### config.mk
export PLATFORM = asap7
export DESIGN_NAME = grid_ascii_loader
export DESIGN_NICKNAME = d
export VERILOG_FILES = /design/src/rtl/grid_pkg.sv /design/src/rtl/grid_char_decode.sv /design/src/rtl/grid_ascii_loader.sv
export SDC_FILE = /design/constraint.sdc
export NUM_CORES = 1
export LEC_CHECK = 0
export BUFFER_PORTS_ARGS = -buffer_cell BUFx2_ASAP7_75t_R
export CAP_MARGIN = 0
export CORE_ASPECT_RATIO = 0.9
export CORE_MARGIN = 1.2
export CORE_UTILIZATION = 30
export CORNER = BC
export DETAILED_ROUTE_END_ITERATION = 6
export PLACE_DENSITY = 0.57
export SLEW_MARGIN = 20
export SYNTH_ARGS = -nofsm -noshare
export SYNTH_HDL_FRONTEND = slang
export SYNTH_SLANG_ARGS = --single-unit
### constraint.sdc
# times in ps, capacitances in fF
create_clock -name clk -period 700 [get_ports clk]
set_input_delay 70 -clock clk [delete_from_list [all_inputs] [get_ports clk]]
set_output_delay 70 -clock clk [all_outputs]
set_load 5 [all_outputs]
### src/rtl/grid_pkg.sv
`default_nettype none
// ============================================================================
// Module      : grid_pkg
// Description : Shared definitions for the ASCII grid loader: the character
//               codes the parser recognises and the loader state encoding.
// Revision    : 1.0 - initial release
// ============================================================================
package grid_pkg;

  // Recognised ASCII codes
  localparam logic [7:0] CH_PAPER = 8'h40;  // '@'  cell holding paper
  localparam logic [7:0] CH_EMPTY = 8'h2E;  // '.'  empty cell
  localparam logic [7:0] CH_LF    = 8'h0A;  // '\n' end of row
  localparam logic [7:0] CH_CR    = 8'h0D;  // '\r' tolerated, never meaningful

  // Loader state machine
  typedef enum logic [1:0] {
    LOAD  = 2'd0,  // parsing bytes into the matrix
    DRAIN = 2'd1,  // frame already malformed, discarding until in_last
    HOLD  = 2'd2   // grid presented, waiting for grid_ack
  } state_e;

endpackage : grid_pkg
`default_nettype wire

### src/rtl/grid_char_decode.sv
`default_nettype none
// ============================================================================
// Module      : grid_char_decode
// Description : Combinational classifier for one ASCII byte of the grid
//               stream. Exactly one of is_cell / is_lf / is_ignore / is_bad
//               is high for any byte.
// Ports       : in_data   - byte to classify
//               is_cell   - byte is '@' or '.'
//               cell_bit  - value to store for a cell ('@' -> 1, '.' -> 0)
//               is_lf     - byte is '\n'
//               is_ignore - byte carries no information ('\r')
//               is_bad    - byte is not part of the grid alphabet
// Revision    : 1.0 - initial release
// ============================================================================
module grid_char_decode
  import grid_pkg::*;
(
  input  logic [7:0] in_data,
  output logic       is_cell,
  output logic       cell_bit,
  output logic       is_lf,
  output logic       is_ignore,
  output logic       is_bad
);

  always_comb begin
    is_cell   = 1'b0;
    cell_bit  = 1'b0;
    is_lf     = 1'b0;
    is_ignore = 1'b0;
    is_bad    = 1'b0;
    case (in_data)
      CH_PAPER: begin
        is_cell  = 1'b1;
        cell_bit = 1'b1;
      end
      CH_EMPTY: is_cell   = 1'b1;
      CH_LF:    is_lf     = 1'b1;
      CH_CR:    is_ignore = 1'b1;
      default:  is_bad    = 1'b1;
    endcase
  end

endmodule : grid_char_decode
`default_nettype wire

### src/rtl/grid_ascii_loader.sv
`default_nettype none
// ============================================================================
// Module      : grid_ascii_loader
// Description : Streaming parser that turns an ASCII grid ('@' paper,
//               '.' empty, '\n' end of row) into a WIDTH x DEPTH bit matrix,
//               validates the frame shape and holds the result until the
//               consumer acknowledges it.
// Ports       : clk, rst             - clock, synchronous active-high reset
//               in_valid/in_data     - byte stream, one byte per transfer
//               in_last              - marks the final byte of a frame
//               in_ready             - byte accepted this cycle (state only)
//               grid_out             - bit r*WIDTH+c = row r, column c
//               grid_valid           - grid_out / err complete and stable
//               grid_ack             - consumer done, honoured in HOLD only
//               err                  - frame was malformed (with grid_valid)
//               rows_loaded          - completed rows of the current frame
// Revision    : 1.0 - initial release
// ============================================================================
module grid_ascii_loader
  import grid_pkg::*;
#(
  parameter int WIDTH = 16,
  parameter int DEPTH = 16
) (
  input  logic                       clk,
  input  logic                       rst,
  input  logic                       in_valid,
  input  logic [7:0]                 in_data,
  input  logic                       in_last,
  output logic                       in_ready,
  output logic [WIDTH*DEPTH-1:0]     grid_out,
  output logic                       grid_valid,
  input  logic                       grid_ack,
  output logic                       err,
  output logic [$clog2(DEPTH+1)-1:0] rows_loaded
);

  localparam int COL_W = $clog2(WIDTH + 1);
  localparam int ROW_W = $clog2(DEPTH + 1);
  localparam int CELLS = WIDTH * DEPTH;
  localparam int IDX_W = (CELLS > 1) ? $clog2(CELLS) : 1;

  localparam logic [COL_W-1:0] COL_FULL = COL_W'(WIDTH);
  localparam logic [ROW_W-1:0] ROW_FULL = ROW_W'(DEPTH);

  // --------------------------------------------------------------------------
  // Registers
  // --------------------------------------------------------------------------
  state_e             state_q, state_d;
  logic [COL_W-1:0]   col_q,   col_d;
  logic [ROW_W-1:0]   rows_q,  rows_d;
  logic [CELLS-1:0]   grid_q,  grid_d;
  logic               err_q,   err_d;

  // --------------------------------------------------------------------------
  // Byte classification
  // --------------------------------------------------------------------------
  logic is_cell;
  logic cell_bit;
  logic is_lf;
  logic is_ignore;
  logic is_bad;

  grid_char_decode u_decode (
    .in_data   (in_data),
    .is_cell   (is_cell),
    .cell_bit  (cell_bit),
    .is_lf     (is_lf),
    .is_ignore (is_ignore),
    .is_bad    (is_bad)
  );

  logic             xfer;
  logic             byte_err;
  logic [IDX_W-1:0] cell_idx;

  assign in_ready = (state_q != HOLD);
  assign xfer     = in_valid & in_ready;

  // Only consumed when col_q < WIDTH and rows_q < DEPTH, so the truncating
  // cast never aliases a real write.
  assign cell_idx = IDX_W'(rows_q * WIDTH + col_q);

  // --------------------------------------------------------------------------
  // Next-state / datapath
  // --------------------------------------------------------------------------
  always_comb begin
    state_d  = state_q;
    col_d    = col_q;
    rows_d   = rows_q;
    grid_d   = grid_q;
    err_d    = err_q;
    byte_err = 1'b0;

    case (state_q)
      LOAD: begin
        if (xfer) begin
          if (is_cell) begin
            if ((col_q < COL_FULL) && (rows_q < ROW_FULL)) begin
              grid_d[cell_idx] = cell_bit;
              col_d            = col_q + 1'b1;
            end else begin
              byte_err = 1'b1;  // row too long, or one row too many
            end
          end else if (is_lf) begin
            if (col_q == COL_FULL) begin
              rows_d = rows_q + 1'b1;
              col_d  = '0;
            end else if (col_q != '0) begin
              byte_err = 1'b1;  // short row
            end
            // col_q == 0: blank line, nothing to do
          end else if (is_bad || !is_ignore) begin
            // Anything outside the recognised alphabet is malformed.
            byte_err = 1'b1;
          end

          if (byte_err) begin
            if (in_last) begin
              state_d = HOLD;
              err_d   = 1'b1;
            end else begin
              state_d = DRAIN;
            end
          end else if (in_last) begin
            // A full final row needs no trailing newline.
            if (col_d == COL_FULL) begin
              rows_d = rows_d + 1'b1;
              col_d  = '0;
            end
            state_d = HOLD;
            err_d   = !((rows_d == ROW_FULL) && (col_d == '0));
          end
        end
      end

      DRAIN: begin
        if (xfer && in_last) begin
          state_d = HOLD;
          err_d   = 1'b1;
        end
      end

      HOLD: begin
        if (grid_ack) begin
          state_d = LOAD;
          col_d   = '0;
          rows_d  = '0;
          grid_d  = '0;
          err_d   = 1'b0;
        end
      end

      default: begin
        state_d = LOAD;
        col_d   = '0;
        rows_d  = '0;
        grid_d  = '0;
        err_d   = 1'b0;
      end
    endcase
  end

  always_ff @(posedge clk) begin
    if (rst) begin
      state_q <= LOAD;
      col_q   <= '0;
      rows_q  <= '0;
      grid_q  <= '0;
      err_q   <= 1'b0;
    end else begin
      state_q <= state_d;
      col_q   <= col_d;
      rows_q  <= rows_d;
      grid_q  <= grid_d;
      err_q   <= err_d;
    end
  end

  // --------------------------------------------------------------------------
  // Outputs
  // --------------------------------------------------------------------------
  assign grid_out    = grid_q;
  assign grid_valid  = (state_q == HOLD);
  assign err         = err_q;
  assign rows_loaded = rows_q;

endmodule : grid_ascii_loader
`default_nettype wire

==> results of run 1 <==
-- cells in the mapped netlist, drive strengths merged --
library cell	n	share of area [%]
OAI22	1	0.066
AND4	4	0.18
BUF	192	7.3
AND3	32	1.3
AND2	43	1.8
OA33	1	0.066
OA31	2	0.20
AO211	1	0.11
OA21	184	8.5
NAND2	84	3.5
OA211	3	0.16
AO21	520	20
AOI211	1	0.079
XOR2	3	0.22
AND5	4	0.21
OR5	6	0.32
OR4	7	0.34
NOR3	2	0.14
OR3	10	0.41
OAI21	3	0.16
OR2	18	0.72
OA22	1	0.066
AO32	4	0.21
NOR2	186	7.5
INV	282	5.6
XNOR2	9	0.67
AO22	1	0.059
AO31	1	0.11
DFFHQN	269	35
AOI21	82	4.3
-- worst min path at each step --
stage | start | cells after the start | slack [ps] | to
after CTS | in_last | 3 | 18 | state_q[0]$_SDFFE_PP0P_
after global placement | grid_out[98]$_SDFFE_PP0P_ | 2 | 46 | grid_out[98]$_SDFFE_PP0P_
after global routing | in_last | 3 | 20 | state_q[0]$_SDFFE_PP0P_
final | in_last | 3 | 23 | state_q[0]$_SDFFE_PP0P_
after floorplan | grid_out[38]$_SDFFE_PP0P_ | 2 | 44 | grid_out[38]$_SDFFE_PP0P_
after detailed placement | grid_out[100]$_SDFFE_PP0P_ | 2 | 46 | grid_out[100]$_SDFFE_PP0P_
-- critical path, stage by stage, from the launching register on --
cell,delay [ps]
DFFHQNx1,58
AND2x2,26
NAND2x1,27
NAND2x1,29
AND4x1,91
NAND2x1,103
OA21x2,32
NOR2x1,8
-- metrics by stage --
| stage | instance area [um2] | power (mW) | setup WS, ps | hold WS, ps | utilization [%] |
|---|---|---|---|---|---|
| after detailed placement | 234.0 | 0.7270 | 287.4 | 45.50 | 31.88 |
| after global routing | 240.8 | 1.213 | 282.1 | 19.65 | 32.81 |
| after floorplan | 222.0 | 0.7142 | 422.3 | 44.36 | - |
| after global placement | 234.0 | 0.7256 | 290.0 | 45.57 | 31.88 |
| after CTS | 240.8 | 1.189 | 301.5 | 18.21 | 32.81 |
| final | 240.8 | 1.190 | 291.1 | 23.27 | 32.81 |
-- flip-flops by register name (all words and copies together), names as in the netlist --
signal,cells
col_q,5
err,1
grid_out,256
rows_loaded,5
state_q,2
-- metal layers --
layer  GRT usage, %  routed length, um  vias to the layer above
M6                0                  0                        0
M2            22.70               2950                     9871
M7                0                  0                        -
M5            1.753                215                        0
M1                -                  -                     6542
M3            19.88               3545                     1147
M4            1.730                543                      229
-- logic make-up after synthesis --
logic type / after synthesis
xor+xnor: 12
simple gates: 396
compound gates: 805
flops: 269
buf+inv: 474
-- cell type report --
cell class | instances | area [um2]
inverter | 282 | 12.38
clock buffer | 24 | 6.138
multi-input combinational | 1213 | 115.1
fill | 3557 | 493.3
sequential | 269 | 78.44
timing repair buffer | 283 | 21.18
clock inverter | 5 | 0.6707
tap | 238 | 6.940
-- power by group through the flow --
stage | combinational [mW] | clock (mW) | sequential (mW)
3_3_place_gp | 0.126 | 0 | 0.600
4_1_cts | 0.127 | 0.481 | 0.581
6_report | 0.134 | 0.476 | 0.580
3_5_place_dp | 0.127 | 0 | 0.600
2_1_floorplan | 0.115 | 0 | 0.599
5_1_grt | 0.137 | 0.497 | 0.579
==> results.md, run 1 <==
- Vias in the first global route: around 16000
- Synth cell types: 43
- Post-Syn Nets: ~2000
- Simple-gate share of the synthesized area: 16.40%
- Final Hold Fails: 0
- Leakage: 158.7 nW
- Yosys warning count: 1
- Critical path type: register to register
- Outcome: complete, no violations
- Port bufs: roughly 280
- Post-synthesis adder-cell area fraction: 0%
- Inserted Diodes: 0
- Most frequent cells in the layout: AO21x1, INVx1, BUFx2
- Final setup fails: 0
- Critical Path AT: 466 ps
- Fmax: 2446 MHz
- TritonRoute pass-1 iters: 6
- Root buffer cell: BUFx8
- Setup TNS: 0 ps
- Compound-Gate Fraction of Synth Area: between 30% and 40%
- Switching power: roughly 0.3 mW
- Worst Tran Pin Value: around 320 ps
- Share of cells above drive strength 1: between 20% and 30%
- Inst Count DP: approximately 2300
- Placer congestion estimate: around 0.56
- Die height: between 20 and 30 um
- Global-route wire length before repair: ~10000 um
- Grt ovf: 0
- Pin count of the biggest net entering global routing: 123
- Combinational power share: roughly 11%
- R2R Path Start: state_q[0]$_SDFFE_PP0P_
- Starting Density: around 30%
- Final Max Tran Viols: 0
- Core box area: 734.1 um2
- Dpl hpwl: 4642 um
- Fin crit period: 408.9 ps
- Switch share: 25.21%
- Max-cap violations: 0
- Post-route ant nets: 0
- CP required: 758 ps
- Post-Syn Area: 222.0 um2
- Die area: 876.4 um2
- CTS clock-pin slew for the worst setup and hold paths: between 10 and 15 ps
- Peak supply drop: about 1700 uV
- WL final: 7254 um
- Clock Path Buffers: 3
- CTS Hold Bufs: 0
- R2R Path End: grid_out[240]$_SDFFE_PP0P_
- FP Rows: 95
- DR WL/cell: around 3.1 um
- Flop2flop setup slack: 291 ps
- Avg Cell Area, Syn: around 0.11 um2
- Startpoint types: register
- Flop pwr share: roughly 49%
- # IOs: ~280
- Num CTS Buffers: 17
- Clock power share: between 40% and 50%
- Rel. slew slack: less than 1%
- Largest family of logic cells by synthesized area: compound AO/OA/AOI/OAI gates
- Drt drc: 0
- Starting DRC count in detailed routing: 340
- Crit. Startpoint: state_q[0]$_SDFFE_PP0P_
- Die W: around 31 um
- Layout area overhead: 8.499%
- Most common cell after layout, fill and taps aside: AO21x1
- Post-Layout Cell Count: 2314
- Synthesized flop and latch total: 269
- Total Routing Usage GR: around a tenth
- Post-synthesis xor/xnor area fraction: less than 1%
- Crit-path max FO: 16
- Pint: 0.8896 mW
- Hold WC Path Type: input pin to register
- Clock Latency Late Sink: 69 ps
- Synth Instances: ~2000
- CTS tree: built
- Final Skew: 8.284 ps
- Vias per cell: between 7 and 8
- Reg2Reg Depth: 7
- Unrepaired setup endpoints after global routing: false
- Crit path capture type: register
- CTS resizes: 0
- Clk sink count: about 270
- Layout net count: slightly above 2000
- P per Cell Area: 4940 nW/um2
- Fin crit share: 58.41%
- Htree depth: 1
- CP endpoint: grid_out[240]$_SDFFE_PP0P_
- # Post-CTS Setup Buffers: 0
- Via count: roughly 18000
- Sequential share of the synthesized area: between 30% and 40%
(Power assumes the default switching activity.)
==> run 2, diff against run 1 <==
--- a/config.mk
+++ b/config.mk
@@ -12,7 +12,7 @@
 export CORE_UTILIZATION = 30
 export CORNER = BC
 export DETAILED_ROUTE_END_ITERATION = 6
-export PLACE_DENSITY = 0.57
+export PLACE_DENSITY = 0.58
 export SLEW_MARGIN = 20
 export SYNTH_ARGS = -nofsm -noshare
 export SYNTH_HDL_FRONTEND = slang
==> constraint.sdc (replaced) <==
# times in ps, capacitances in fF
create_clock -name clk -period 360 [get_ports clk]
set_input_delay 36 -clock clk [delete_from_list [all_inputs] [get_ports clk]]
set_output_delay 36 -clock clk [all_outputs]
set_load 5 [all_outputs]
==> results.md, run 2 (synthesis gave the netlist of run 1 again) <==
- Rel. slew slack: 25.80% (was 0.9165%)
- Num CTS Buffers: 17 (unchanged)
- Worst path max stage delay: 59 ps (was 103 ps)
- Clock Latency Late Sink: 68 ps (was 69 ps)
- Clock Path Buffers: 3 (unchanged)
- Hold WC Path Type: input pin to register (unchanged)
- Drt drc: 0 (unchanged)
- Setup TNS: 0 ps (unchanged)
- Layout net count: 2110 (was 2079)
- DR WL/cell: 3.114 um (was 3.135 um)
- Pre-CTS WS: 58.45 ps (was 287.4 ps)
- Crit-path max FO: 16 (unchanged)
- Crit path max-delay family: simple AND/OR/NAND/NOR gates (unchanged)
- P per Cell Area: 9490 nW/um2 (was 4940 nW/um2)
- Critical path type: register to register (unchanged)
- CTS clock-pin slew for the worst setup and hold paths: 14 ps (about the same)
- Final Hold Fails: 1 (was 0)
- Total Routing Usage GR: 9.590% (was 9.525%)
- Final setup fails: 0 (unchanged)
- Critical path's slowest cell: AND4x1 (was NAND2x1)
- Inserted Diodes: 0 (unchanged)
- Port bufs: 276 (unchanged)
- Via count: 18070 (was 17790)
- Die W: 31.07 um (unchanged)
- Dpl hpwl: 4817 um (was 4642 um)
- Final Max Tran Viols: 0 (unchanged)
- Crit-path cells: AND2x2, NAND2x1, NAND2x1, AND4x1, BUFx3, NAND2x2, OA21x2, NOR2x2 (was AND2x2, NAND2x1, NAND2x1, AND4x1, NAND2x1, OA21x2, NOR2x1)
- Most frequent cells in the layout: AO21x1, BUFx2, INVx1 (was AO21x1, INVx1, BUFx2)
- Die height: 28.21 um (unchanged)
- Global-route wire length before repair: 10310 um (was 10180 um)
- Vias in the first global route: 16000 (was 15950)
- Htree depth: 1 (unchanged)
- Root buffer cell: BUFx8 (unchanged)
- Final Skew: 6.421 ps (was 8.284 ps)
- Die area: 876.4 um2 (unchanged)
- Worst hold margin: -0.5517 ps (was 23.27 ps)
- Fin crit share: 86.22% (was 58.41%)
- CTS tree: built (unchanged)
- CP required: 416 ps (was 758 ps)
- Core box area: 734.1 um2 (unchanged)
- Max reg flops: 256 (unchanged)
- Vias per cell: 7.707 (was 7.688)
- TritonRoute pass-1 iters: 4 (was 6)
- CTS resizes: 0 (unchanged)
- Fin crit period: 310.4 ps (was 408.9 ps)
- Grt ovf: 0 (unchanged)
- Starting DRC count in detailed routing: 368 (was 340)
- FP Rows: 95 (unchanged)
- Most common cell after layout, fill and taps aside: AO21x1 (unchanged)
- Crit path top cell by count: NAND2x1 (unchanged)
- Outcome: finished, violations left (was complete, no violations)
- Leakage: 161.4 nW (was 158.7 nW)
- WL final: 7302 um (was 7254 um)
- Buf+Inv Stages, Crit Path: 1 (was 0)
- Final Util: 33.18% (was 32.81%)
- Failing checks: negative hold slack
- Post-route ant nets: 0 (unchanged)
- Unrepaired setup endpoints after global routing: false (unchanged)
- Starting Density: 30.24% (unchanged)
- Number of fill cells in the layout: 3557 (unchanged)
- Critical Path AT: 366 ps (was 466 ps)
- Clk sink count: 269 (unchanged)
- Share of cells above drive strength 1: 29.85% (was 28.81%)
- Setup WS post-layout: 49.62 ps (was 291.1 ps)
- Startpoint types: register (unchanged)
- Pin count of the biggest net entering global routing: 95 (was 123)
- Peak supply drop: 3648 uV (was 1704 uV)
- Max-cap violations: 0 (unchanged)
- Fmax: 3222 MHz (was 2446 MHz)
- Worst Tran Pin Value: 237.4 ps (was 317.1 ps)
- # IOs: 277 (unchanged)
- Layout area overhead: 9.721% (was 8.499%)
- Placer congestion estimate: 0.5596 (was 0.5627)
- Crit path capture type: register (unchanged)
-- run 2: cell count changes in the layout (fill, tap and decap cells not counted), sizes merged --
| cell | delta |
|---|---|
| BUF | +29 |
| INV | +2 |
-- run 2: report_power, final --
part           leakage (nW)  switching (mW)  total, mW  internal, mW
clock network          6.44           0.449      0.927         0.478
logic                   111           0.142      0.256         0.114
registers              44.4        0.000949       1.13          1.13
total                   161           0.592       2.31          1.72
-- run 2: worst reg2reg max path, stage delays in order, from the launching register on --
cell and delay (ps):
DFFHQNx1 57, AND2x2 22, NAND2x1 20, NAND2x1 33, AND4x1 59, BUFx3 37
NAND2x2 30, OA21x2 36, NOR2x2 7
-- run 2: final cells by class --
cell class	instances	area, um2	area share (%)
Clock inverter	7	0.9185	0.3772
Multi-Input combinational cell	1213	115.1	47.25
Timing Repair Buffer	314	23.84	9.788
Clock buffer	22	5.949	2.443
Sequential cell	269	78.44	32.21
Tap cell	238	6.940	2.850
Inverter	282	12.38	5.083
-- run 2: final timing paths --
check / from / end / slack, ps / cells past startpoint
worst min-delay path: rst / grid_out[147]$_SDFFE_PP0P_ / -0.6 / 2
worst min register to register: grid_out[34]$_SDFFE_PP0P_ / grid_out[34]$_SDFFE_PP0P_ / 46 / 2
worst max register to register: state_q[1]$_SDFFE_PP0P_ / grid_out[119]$_SDFFE_PP0P_ / 50 / 8
worst max-delay path: state_q[1]$_SDFFE_PP0P_ / grid_out[119]$_SDFFE_PP0P_ / 50 / 8
-- run 2: metal layers --
layer  wire, um  global-route usage, %
M6            0                      0
M2         2973                  22.82
M5          220                  1.808
M7            0                      0
M4          580                  2.061
M3         3528                  19.76
-- run 2: timing repair --
item	4_1_cts	5_1_grt
hold buffers	4	0
hold endpoints to repair	3	0
setup buffers	0	0
-- run 2: through the flow --
step	total power, mW	instance area (um2)	hold slack, ps	instances
after floorplan	1.389	222.0	42.75	1956
after global placement	1.411	236.4	45.44	2312
after detailed placement	1.413	236.4	45.43	2312
after CTS	2.310	243.5	0.5494	2345
after global routing	2.354	243.5	1.001	2345
final	2.311	243.5	-0.5517	2345
==> run 3, diff against run 2 <==
--- a/config.mk
+++ b/config.mk
@@ -9,10 +9,11 @@
 export CAP_MARGIN = 0
 export CORE_ASPECT_RATIO = 0.9
 export CORE_MARGIN = 1.2
-export CORE_UTILIZATION = 30
+export CORE_UTILIZATION = 40
 export CORNER = BC
+export CTS_BUF_LIST = BUFx8_ASAP7_75t_R
 export DETAILED_ROUTE_END_ITERATION = 6
-export PLACE_DENSITY = 0.58
+export PLACE_DENSITY = 0.71
 export SLEW_MARGIN = 20
 export SYNTH_ARGS = -nofsm -noshare
 export SYNTH_HDL_FRONTEND = slang
==> results.md, run 3 (synthesis gave the netlist of run 1 again) <==
- Crit path max-delay family: simple AND/OR/NAND/NOR gates (unchanged)
- Starting Density: 40.45% (was 30.24%)
- FP Rows: 82 (was 95)
- Port bufs: 276 (unchanged)
- WL final: 6688 um (was 7302 um)
- CP required: 412 ps (was 416 ps)
- Die W: 27.23 um (was 31.07 um)
- Fin crit share: 86.24% (was 86.22%)
- Max-cap violations: 0 (unchanged)
- Via count: 18010 (was 18070)
- DR WL/cell: 2.912 um (was 3.114 um)
- Final Skew: 4.476 ps (was 6.421 ps)
- Grt ovf: 0 (unchanged)
- # Post-CTS Setup Buffers: 0 (unchanged)
- Layout net count: 2122 (was 2110)
- Hold WC Path Type: input pin to register (unchanged)
- Final setup fails: 0 (unchanged)
- Final Hold Fails: 0 (was 1)
- Setup TNS: 0 ps (unchanged)
- Pin count of the biggest net entering global routing: 84 (was 95)
- TritonRoute pass-1 iters: 4 (unchanged)
- Most frequent cells in the layout: AO21x1, INVx1, BUFx2 (was AO21x1, BUFx2, INVx1)
- M4 wire len: 615 um (was 580 um)
- Vias per cell: 7.841 (was 7.707)
- Vias in the first global route: 16190 (was 16000)
- Die area: 673.9 um2 (was 876.4 um2)
- Max reg flops: 256 (unchanged)
- Layout area overhead: 9.649% (was 9.721%)
- Worst Tran Pin Value: 168.5 ps (was 237.4 ps)
- Fin crit period: 310.5 ps (was 310.4 ps)
- CTS resizes: 0 (unchanged)
- Dpl hpwl: 4370 um (was 4817 um)
- Share of cells above drive strength 1: 30.19% (was 29.85%)
- Outcome: complete, no violations (was finished, violations left)
- Global-route wire length before repair: 9604 um (was 10310 um)
- Reg2Reg Depth: 8 (unchanged)
- Peak supply drop: 3289 uV (was 3648 uV)
- Critical path's slowest cell: DFFHQNx1 (was AND4x1)
- Htree depth: 2 (was 1)
- Worst Hold Depth: 4 (was 2)
- Post-route ant nets: 0 (unchanged)
- Startpoint types: register (unchanged)
- Drt drc: 0 (unchanged)
- Die height: 24.75 um (was 28.21 um)
- Num CTS Buffers: 34 (was 17)
- Crit-path max FO: 16 (unchanged)
- R2R Path Start: col_q[4]$_SDFFE_PP0P_ (was state_q[1]$_SDFFE_PP0P_)
- Buf+Inv Stages, Crit Path: 2 (was 1)
- Hold endpoint: state_q[1]$_SDFFE_PP0P_ (was grid_out[147]$_SDFFE_PP0P_)
- R2R Path End: grid_out[146]$_SDFFE_PP0P_ (was grid_out[119]$_SDFFE_PP0P_)
- Inst Count DP: 2233 (was 2312)
- Core box area: 548.8 um2 (was 734.1 um2)
- Post-Layout Cell Count: 2297 (was 2345)
- Crit path capture type: register (unchanged)
- CTS tree: built (unchanged)
- Inserted Diodes: 0 (unchanged)
- Crit-path cells: INVx1, OR3x1, AOI21x1, AND4x1, BUFx3, NAND2x1, OA21x2, NOR2x1 (was AND2x2, NAND2x1, NAND2x1, AND4x1, BUFx3, NAND2x2, OA21x2, NOR2x2)
- Min-delay src: grid_ack (was rst)
- Total Routing Usage GR: 11.43% (was 9.590%)
- Clock Latency Late Sink: 63 ps (was 68 ps)
- M2 WL: 2525 um (was 2973 um)
- Fmax: 3221 MHz (was 3222 MHz)
- # IOs: 277 (unchanged)
- Flop2flop setup slack: 50 ps (about the same)
- Worst path max stage delay: 69 ps (was 59 ps)
- Starting DRC count in detailed routing: 434 (was 368)
- Number of fill cells in the layout: 2809 (was 3557)
- Critical path type: register to register (unchanged)
- Placer congestion estimate: 0.5770 (was 0.5596)
- Leakage: 162.4 nW (was 161.4 nW)
- Clock Path Buffers: 3 (unchanged)
- Final Max Tran Viols: 0 (unchanged)
- Critical Path AT: 362 ps (was 366 ps)
- Root buffer cell: BUFx8 (unchanged)
- M3 wire len: 3256 um (was 3528 um)
- P per Cell Area: 9947 nW/um2 (was 9490 nW/um2)
- Clk sink count: 269 (unchanged)
- Most common cell after layout, fill and taps aside: AO21x1 (unchanged)
- CTS clock-pin slew for the worst setup and hold paths: 13 ps (was 14 ps)
- Unrepaired setup endpoints after global routing: false (unchanged)
- Rel. slew slack: 47.34% (was 25.80%)
[run 3: cell count changes in the layout (fill, tap and decap cells not counted), sizes merged]
cell	before	now
BUF	336	357
INV	288	294
CKINVDC	1	0
[run 3: worst reg2reg max path, delay by kind of cell, from the launching register on]
family                 cells  stage delay [ps]
and+or+nand+nor            4              117
DFF                        1               69
AOI/OAI and AO/OA          2               64
buffers and inverters      2               49
[run 3: power breakdown]
group / total [mW] / switching [mW] / internal [mW] / leakage (nW)
Clock: 1.04 / 0.433 / 0.606 / 7.52
Combinational: 0.250 / 0.140 / 0.110 / 110
Sequential: 1.13 / 0.00169 / 1.13 / 44.4
Total: 2.42 / 0.575 / 1.85 / 162
[run 3: worst max-delay path by stage]
stage,start,to,depth (start not counted),slack [ps]
5_1_grt,rows_loaded[1]$_SDFFE_PP0P_,grid_out[44]$_SDFFE_PP0P_,7,45
6_report,col_q[4]$_SDFFE_PP0P_,grid_out[146]$_SDFFE_PP0P_,8,50
4_1_cts,state_q[0]$_SDFFE_PP0P_,grid_out[149]$_SDFFE_PP0P_,8,57
2_1_floorplan,rows_loaded[4]$_SDFFE_PP0P_,grid_out[119]$_SDFFE_PP0P_,10,104
3_3_place_gp,col_q[4]$_SDFFE_PP0P_,grid_out[243]$_SDFFE_PP0P_,8,62
3_5_place_dp,col_q[4]$_SDFFE_PP0P_,grid_out[147]$_SDFFE_PP0P_,8,60
[run 3: stage by stage]
step,setup slack [ps],hold slack [ps],power [mW],area [um2],util [%]
after floorplan,103.7,42.75,1.389,222.0,-
after global placement,61.65,45.47,1.407,233.9,42.62
after detailed placement,60.25,45.66,1.409,233.9,42.62
after CTS,57.33,2.098,2.414,243.0,44.28
after global routing,44.68,1.491,2.465,243.4,44.35
final,49.52,5.109,2.421,243.4,44.35
[run 3: final cells by class]
class	instances	area (um2)	share of cell area (%)
Multi-Input combinational cell	1213	115.1	47.28
Tap cell	164	4.782	1.965
Clock inverter	12	0.5395	0.2216
Inverter	282	12.38	5.086
Sequential cell	269	78.44	32.23
Clock buffer	48	8.398	3.451
Timing Repair Buffer	309	23.77	9.765
[run 3: per-layer routing]
layer / GRT usage, % / vias to the layer above / share of wire, %
M6: 0 / 0 / 0
M1: - / 6640 / -
M3: 23.27 / 1325 / 49
M7: 0 / - / 0
M4: 2.587 / 287 / 9.2
M2: 26.35 / 9759 / 38
M5: 3.346 / 0 / 4.3
[run 3: what timing repair did]
| action | in CTS | in global routing |
|---|---|---|
| hold endpoints to repair | 1 | 12 |
| setup endpoints to repair | 0 | 0 |
| hold buffers | 2 | 1 |
